`src/rtl/sam_trace_pkg.sv`:
```
`default_nettype none
// ============================================================================
// Module   : sam_trace_pkg
// Purpose  : Shared types for the SAM trace buffer: FSM state encoding and
//            the trace-entry record stored in the FIFO.
// Config   : SAM_TRACE_TIMESTAMP_EN adds a 32-bit ts field to each entry.
// Revision : 1.0 - initial release
// ============================================================================
package sam_trace_pkg;

  // Widest PC / writeback value an entry can hold; the top zero-pads
  // narrower XLEN values into these fields.
  localparam int C_XLEN_MAX = 64;

  typedef enum logic [1:0] {
    ST_IDLE  = 2'd0,
    ST_ARMED = 2'd1,
    ST_RUN   = 2'd2,
    ST_DONE  = 2'd3
  } trace_state_t;

  typedef struct packed {
    logic [C_XLEN_MAX-1:0] npc;
    logic [C_XLEN_MAX-1:0] wb;
`ifdef SAM_TRACE_TIMESTAMP_EN
    logic [31:0]           ts;
`endif
  } trace_entry_t;

endpackage : sam_trace_pkg
`default_nettype wire

```
`src/rtl/sam_trace_fifo.sv`:
```
`default_nettype none
// ============================================================================
// Module   : sam_trace_fifo
// Purpose  : DEPTH-entry FIFO of trace entries with occupancy count.
//            head is read straight from storage (no bypass from push_data).
// Ports    : clk, RN (async active-low reset), flush (clears pointers and
//            level, wins over push/pop), push/push_data, pop, head,
//            not_empty, drop (push refused because full), level.
// Revision : 1.0 - initial release
// ============================================================================
module sam_trace_fifo
  import sam_trace_pkg::*;
#(
  parameter int DEPTH = 16
) (
  input  logic                     clk,
  input  logic                     RN,
  input  logic                     flush,
  input  logic                     push,
  input  trace_entry_t             push_data,
  input  logic                     pop,
  output trace_entry_t             head,
  output logic                     not_empty,
  output logic                     drop,
  output logic [$clog2(DEPTH):0]   level
);

  localparam int AW = $clog2(DEPTH);

  trace_entry_t  r_mem [DEPTH];
  logic [AW-1:0] r_wr_ptr;
  logic [AW-1:0] r_rd_ptr;
  logic [AW:0]   r_level;

  logic w_full;
  logic w_empty;
  logic w_do_pop;
  logic w_do_push;

  assign w_full    = (r_level == (AW+1)'(DEPTH));
  assign w_empty   = (r_level == '0);
  // A pop on an empty FIFO is ignored; a push into a full FIFO only
  // succeeds when a pop frees the head slot in the same cycle.
  assign w_do_pop  = pop && !w_empty;
  assign w_do_push = push && (!w_full || w_do_pop);

  always_ff @(posedge clk or negedge RN) begin
    if (!RN) begin
      r_wr_ptr <= '0;
      r_rd_ptr <= '0;
      r_level  <= '0;
      for (int i = 0; i < DEPTH; i++) begin
        r_mem[i] <= '0;
      end
    end else if (flush) begin
      r_wr_ptr <= '0;
      r_rd_ptr <= '0;
      r_level  <= '0;
    end else begin
      if (w_do_push) begin
        r_mem[r_wr_ptr] <= push_data;
        r_wr_ptr        <= r_wr_ptr + 1'b1;
      end
      if (w_do_pop) begin
        r_rd_ptr <= r_rd_ptr + 1'b1;
      end
      case ({w_do_push, w_do_pop})
        2'b10:   r_level <= r_level + 1'b1;
        2'b01:   r_level <= r_level - 1'b1;
        default: r_level <= r_level;
      endcase
    end
  end

  assign head      = r_mem[r_rd_ptr];
  assign not_empty = !w_empty;
  assign drop      = push && !w_do_push;
  assign level     = r_level;

endmodule : sam_trace_fifo
`default_nettype wire

```
`src/rtl/sam_trace_buffer.sv`:
```
`default_nettype none
// ============================================================================
// Module   : sam_trace_buffer
// Purpose  : Post-trigger trace capture of core next-PC / writeback values
//            into a FIFO, drained through a valid/ready read port.
// Ports    : clk, RN (async active-low reset), npc, wb_out, cap_en, arm,
//            trig, out_ready / out_valid, out_npc, out_wb, level, state,
//            ovf_cnt, out_ts (timestamp build only).
// Config   : SAM_TRACE_TIMESTAMP_EN adds a free-running 32-bit cycle
//            counter and the out_ts port.
// Revision : 1.0 - initial release
// ============================================================================
module sam_trace_buffer
  import sam_trace_pkg::*;
#(
  parameter int XLEN     = 32,   // must not exceed C_XLEN_MAX
  parameter int DEPTH    = 16,   // power of two, >= 2
  parameter int POST_CNT = 8,    // 1..255
  parameter int CHG_ONLY = 0
) (
  input  logic                   clk,
  input  logic                   RN,
  input  logic [XLEN-1:0]        npc,
  input  logic [XLEN-1:0]        wb_out,
  input  logic                   cap_en,
  input  logic                   arm,
  input  logic                   trig,
  input  logic                   out_ready,
  output logic                   out_valid,
  output logic [XLEN-1:0]        out_npc,
  output logic [XLEN-1:0]        out_wb,
  output logic [$clog2(DEPTH):0] level,
  output logic [1:0]             state,
  output logic [7:0]             ovf_cnt
`ifdef SAM_TRACE_TIMESTAMP_EN
  ,
  output logic [31:0]            out_ts
`endif
);

  trace_state_t r_state;
  trace_state_t w_state_nxt;

  logic [7:0]      r_post;
  logic [7:0]      r_ovf;
  logic [XLEN-1:0] r_last_npc;
  logic            r_last_vld;

  logic         w_win;
  logic         w_pass;
  logic         w_sample;
  logic         w_pop;
  logic         w_post_hit;
  logic         w_drop;
  logic         w_not_empty;
  trace_entry_t w_entry;
  trace_entry_t w_head;

  // The sample being counted now is the last one of the post-trigger window.
  assign w_post_hit = (({1'b0, r_post} + 9'd1) == 9'(POST_CNT));

  // A repeated npc is filtered only once a previous sample has been seen
  // since reset/arm, so the first sample always passes.
  assign w_pass = (CHG_ONLY == 0) || !r_last_vld || (npc != r_last_npc);

  // ---------------------------------------------------------------- state reg
  always_ff @(posedge clk or negedge RN) begin
    if (!RN) begin
      r_state <= ST_IDLE;
    end else begin
      r_state <= w_state_nxt;
    end
  end

  // ---------------------------------------------------------------- next state
  always_comb begin
    w_state_nxt = r_state;
    if (arm) begin
      w_state_nxt = ST_ARMED;
    end else begin
      unique case (r_state)
        // With POST_CNT=1 the triggering sample alone completes the window.
        ST_ARMED: if (trig) w_state_nxt = (w_sample && w_post_hit) ? ST_DONE : ST_RUN;
        ST_RUN:   if (w_sample && w_post_hit) w_state_nxt = ST_DONE;
        default:  w_state_nxt = r_state;
      endcase
    end
  end

  // ---------------------------------------------------------------- outputs
  always_comb begin
    w_win = 1'b0;
    unique case (r_state)
      ST_ARMED: w_win = trig;
      ST_RUN:   w_win = 1'b1;
      default:  w_win = 1'b0;
    endcase
    w_sample = w_win && cap_en && w_pass && !arm;
    w_pop    = out_ready && !arm;
  end

  // ---------------------------------------------------------------- counters
  always_ff @(posedge clk or negedge RN) begin
    if (!RN) begin
      r_post     <= '0;
      r_ovf      <= '0;
      r_last_npc <= '0;
      r_last_vld <= 1'b0;
    end else if (arm) begin
      r_post     <= '0;
      r_ovf      <= '0;
      r_last_vld <= 1'b0;
    end else begin
      // Dropped samples still advance the post-trigger count.
      if (w_sample) begin
        r_post     <= r_post + 8'd1;
        r_last_npc <= npc;
        r_last_vld <= 1'b1;
      end
      if (w_drop && (r_ovf != 8'hFF)) begin
        r_ovf <= r_ovf + 8'd1;
      end
    end
  end

`ifdef SAM_TRACE_TIMESTAMP_EN
  logic [31:0] r_cyc;

  always_ff @(posedge clk or negedge RN) begin
    if (!RN) begin
      r_cyc <= '0;
    end else begin
      r_cyc <= r_cyc + 32'd1;
    end
  end
`endif

  always_comb begin
    w_entry                 = '0;
    w_entry.npc[XLEN-1:0]   = npc;
    w_entry.wb[XLEN-1:0]    = wb_out;
`ifdef SAM_TRACE_TIMESTAMP_EN
    w_entry.ts              = r_cyc;
`endif
  end

  sam_trace_fifo #(
    .DEPTH (DEPTH)
  ) u_fifo (
    .clk       (clk),
    .RN        (RN),
    .flush     (arm),
    .push      (w_sample),
    .push_data (w_entry),
    .pop       (w_pop),
    .head      (w_head),
    .not_empty (w_not_empty),
    .drop      (w_drop),
    .level     (level)
  );

  // Pad bits above XLEN carry no information.
  logic w_unused_pad;
  assign w_unused_pad = ^{w_head.npc, w_head.wb};

  assign out_valid = w_not_empty;
  assign out_npc   = w_head.npc[XLEN-1:0];
  assign out_wb    = w_head.wb[XLEN-1:0];
`ifdef SAM_TRACE_TIMESTAMP_EN
  assign out_ts    = w_head.ts;
`endif
  assign state     = r_state;
  assign ovf_cnt   = r_ovf;

endmodule : sam_trace_buffer
`default_nettype wire
```
`config.mk`:
```
export PLATFORM = asap7
export DESIGN_NAME = sam_trace_buffer
export DESIGN_NICKNAME = d
export VERILOG_FILES = /design/src/rtl/sam_trace_pkg.sv /design/src/rtl/sam_trace_fifo.sv /design/src/rtl/sam_trace_buffer.sv
export SDC_FILE = /design/constraint.sdc
export NUM_CORES = 2
export LEC_CHECK = 0
export BUFFER_PORTS_ARGS = -buffer_cell BUFx4_ASAP7_75t_R
export CORE_MARGIN = 1.2
export CORE_UTILIZATION = 26
export CORNER = TC
export DETAILED_ROUTE_END_ITERATION = 6
export GPL_ROUTABILITY_DRIVEN = 0
export HOLD_SLACK_MARGIN = 10.0
export SETUP_SLACK_MARGIN = 15.0
export SYNTH_ARGS = -nofsm -noshare
export SYNTH_HDL_FRONTEND = slang
export SYNTH_HIERARCHICAL = 1
export SYNTH_MINIMUM_KEEP_SIZE = 0
export SYNTH_SLANG_ARGS = --single-unit
```
`constraint.sdc`:
```
# times in ps, capacitances in fF
create_clock -name clk -period 1205 [get_ports clk]
set_input_delay 241 -clock clk [delete_from_list [all_inputs] [get_ports clk]]
set_output_delay 241 -clock clk [all_outputs]
set_load 1 [all_outputs]
```
==> results_dict.tcl <==
set metrics [dict create \
    clock_latency_ps 105 \
    wire_per_inst_um 2.96 \
    vias_per_cell 8.01 \
    ys_warn_count 33 \
    grt_max_degree 159 \
    setup_viol 0 \
    diodes 0 \
    path_common_cell "BUFx6f" \
    cts_tree "built" \
    arrival_ps 690 \
    ctsResizeCount 0 \
    grt_pass1_vias 50900 \
    dr.pass1.iters 5 \
    io_pins 150 \
    timing.slew.headroom_pct -5.38 \
    fin_skew_ps 13.4 \
    fin_crit_sh_pct 77.3 \
    finalHoldViolCount 0 \
    hp-class "reg -> reg" \
    power_leakage_nw 712 \
    fillers 13700 \
    start_util_pct 26.2 \
    fp.dieArea_mm2 0.00347 \
    status "finished with violations" \
    crit_chain "BUFx6f, BUFx6f, BUFx3, NAND2x1, OA211x2, OR3x1, AND3x1, AO21x1, BUFx4" \
    cts_num_sinks 1055 \
    drt_iter0_markers 1598 \
    required_ps 964 \
    via_count 58200 \
    hpwl_um 12000 \
    grt_pass1_wl_um 31400 \
    grt_overflow 0 \
    netlist_instances 6128 \
    worstPathMaxFanout 111 \
    fin_tns_setup_ps 0 \
    regToRegStartpoint "state[0]" \
    postRouteAntennaNets 0 \
    drcViolationCount 0 \
    die_h_um 58.9 \
    num_rows 208 \
    multi_input_area_um2 342 \
    worst_slew_pin_slew_ps 337 \
    slowest_delay_ps 105 \
    r2r-end "u_fifo/r_mem[1679]" \
    endpoint_kind "output port" \
    cts_setup_buffers 0 \
    root_buffer "BUFx16f" \
    cts_hold_buffers 0 \
    htree_levels 2 \
    wirelength_um 21500 \
    clk_pin_slew_ps 18 \
    portBuffers 149 \
    worst_path_max_delay_cell "BUFx3" \
    critical_path.top_delay_family "buffers and inverters" \
    path_buf_inv 4 \
    synth_area_per_cell_um2 0.135 \
    final_nets 6660 \
    holdPathEnd "ovf_cnt[7]" \
    total_power_mw 2.51 \
    clock_path_buffers 3 \
    die_width_um 58.9 \
    critPathLaunchType "register" \
    crit_type "reg -> out" \
    cap_viol_max_count 0 \
    syn_area_um2 830 \
    powerDensity_mw_per_mm2 2820 \
    layout-drive-gt1-share_pct 16.3 \
    violations "max-slew violations" \
    track_usage_pct 7.15 \
    finalWorstPathRequiredPeriod_ps 931 \
    regArea_um2 400 \
    final-max-slew-violation-count 64 \
    fmax_ghz 1.07 \
    r2r_slack_ps 552 \
    min_from "ovf_cnt[7]" \
    rsz0062_at_grt "false" \
    core_mm2 0.00317 \
    min_path_cells 1 \
    syn_to_final_growth_pct 7.03 \
    r2r_cells 11 \
    ir_drop_v 0.00180 \
    cts_made_buffers 59 \
]
sequential cells by signal (all words and copies together) (netlist names):
| name | count |
|---|---|
| u_fifo/r_rd_ptr | 4 |
| ovf_cnt | 8 |
| u_fifo/level | 5 |
| u_fifo/r_wr_ptr | 4 |
| state | 2 |
| r_post | 8 |
| u_fifo/r_mem | 1024 |
routing by layer:
metal  global-route usage (%)  routed length [µm]  vias to the layer above  part of all wire [%]
M7                          0                   0                        -                     0
M6                          0                   0                        0                     0
M5                       1.12                 475                        2                   2.2
M4                       1.59                2290                      282                    11
M3                       14.8               10600                     3959                    49
M2                       17.2                8160                    34000                    38
M1                          -                   -                    19900                     -
per-stage QoR:
step                      utilization (%)  std cells  cell area, µm²  worst slack (ps)  hold slack (ps)
after floorplan                         -       7180             876               584             61.9
after global placement               26.9       7149             853               404             64.5
after detailed placement             26.9       7149             853               398             65.5
after CTS                            28.0       7261             886               294             65.2
after global routing                 28.0       7265             888               270             67.7
final                                28.0       7265             888               274             65.5
report_power, final:
part           switching, mW  internal [mW]
Sequential            0.0358          0.806
Clock                  0.404          0.549
Combinational          0.349          0.362
Total                  0.789           1.72
worst max path at each step:
stage                            start                 end  slack [ps]  cells after the start
finish              u_fifo/r_rd_ptr[1]         out_npc[30]         274                      9
global route        u_fifo/r_rd_ptr[1]         out_npc[21]         270                      9
CTS                 u_fifo/r_rd_ptr[1]         out_npc[21]         294                      9
detailed placement                trig  u_fifo/r_mem[1682]         398                     10
global placement                  trig  u_fifo/r_mem[1682]         404                     11
floorplan                          arm     u_fifo/level[3]         584                     12
placed cells by master, fill, tap and decap left out, types with 2 or more instances in the layout:
cell type / instances
OA21x2: 193
BUFx8: 7
AO21x1: 1154
OR4x1: 4
OAI21x1: 43
INVx6: 2
NAND2x2: 3
XNOR2x1: 3
BUFx16f: 7
OA211x2: 456
BUFx2: 8
INVx5: 2
AOI211x1: 6
INVx4: 11
AOI21x1: 5
NOR2x1: 482
FAx1: 2
XNOR2x2: 10
BUFx4: 148
BUFx10: 16
INVx8: 3
AND4x1: 6
BUFx6f: 23
INVx1: 504
BUFx24: 57
AND2x2: 66
DFFASRHQNx1: 1055
AND3x1: 531
INVx3: 10
NAND2x1: 568
TIEHIx1: 1055
OR3x1: 129
NOR3x1: 5
BUFx3: 48
OR2x2: 3
layout make-up:
class	count	share of cell area, %
Sequential cell	1055	45.0
Inverter	509	2.52
Multi-Input combinational cell	3676	38.5
Timing Repair Buffer	232	2.96
Clock buffer	83	3.25
Tie cell	1055	5.20
Clock inverter	29	0.463
Tap cell	626	2.06
(Power assumes the default switching activity.)
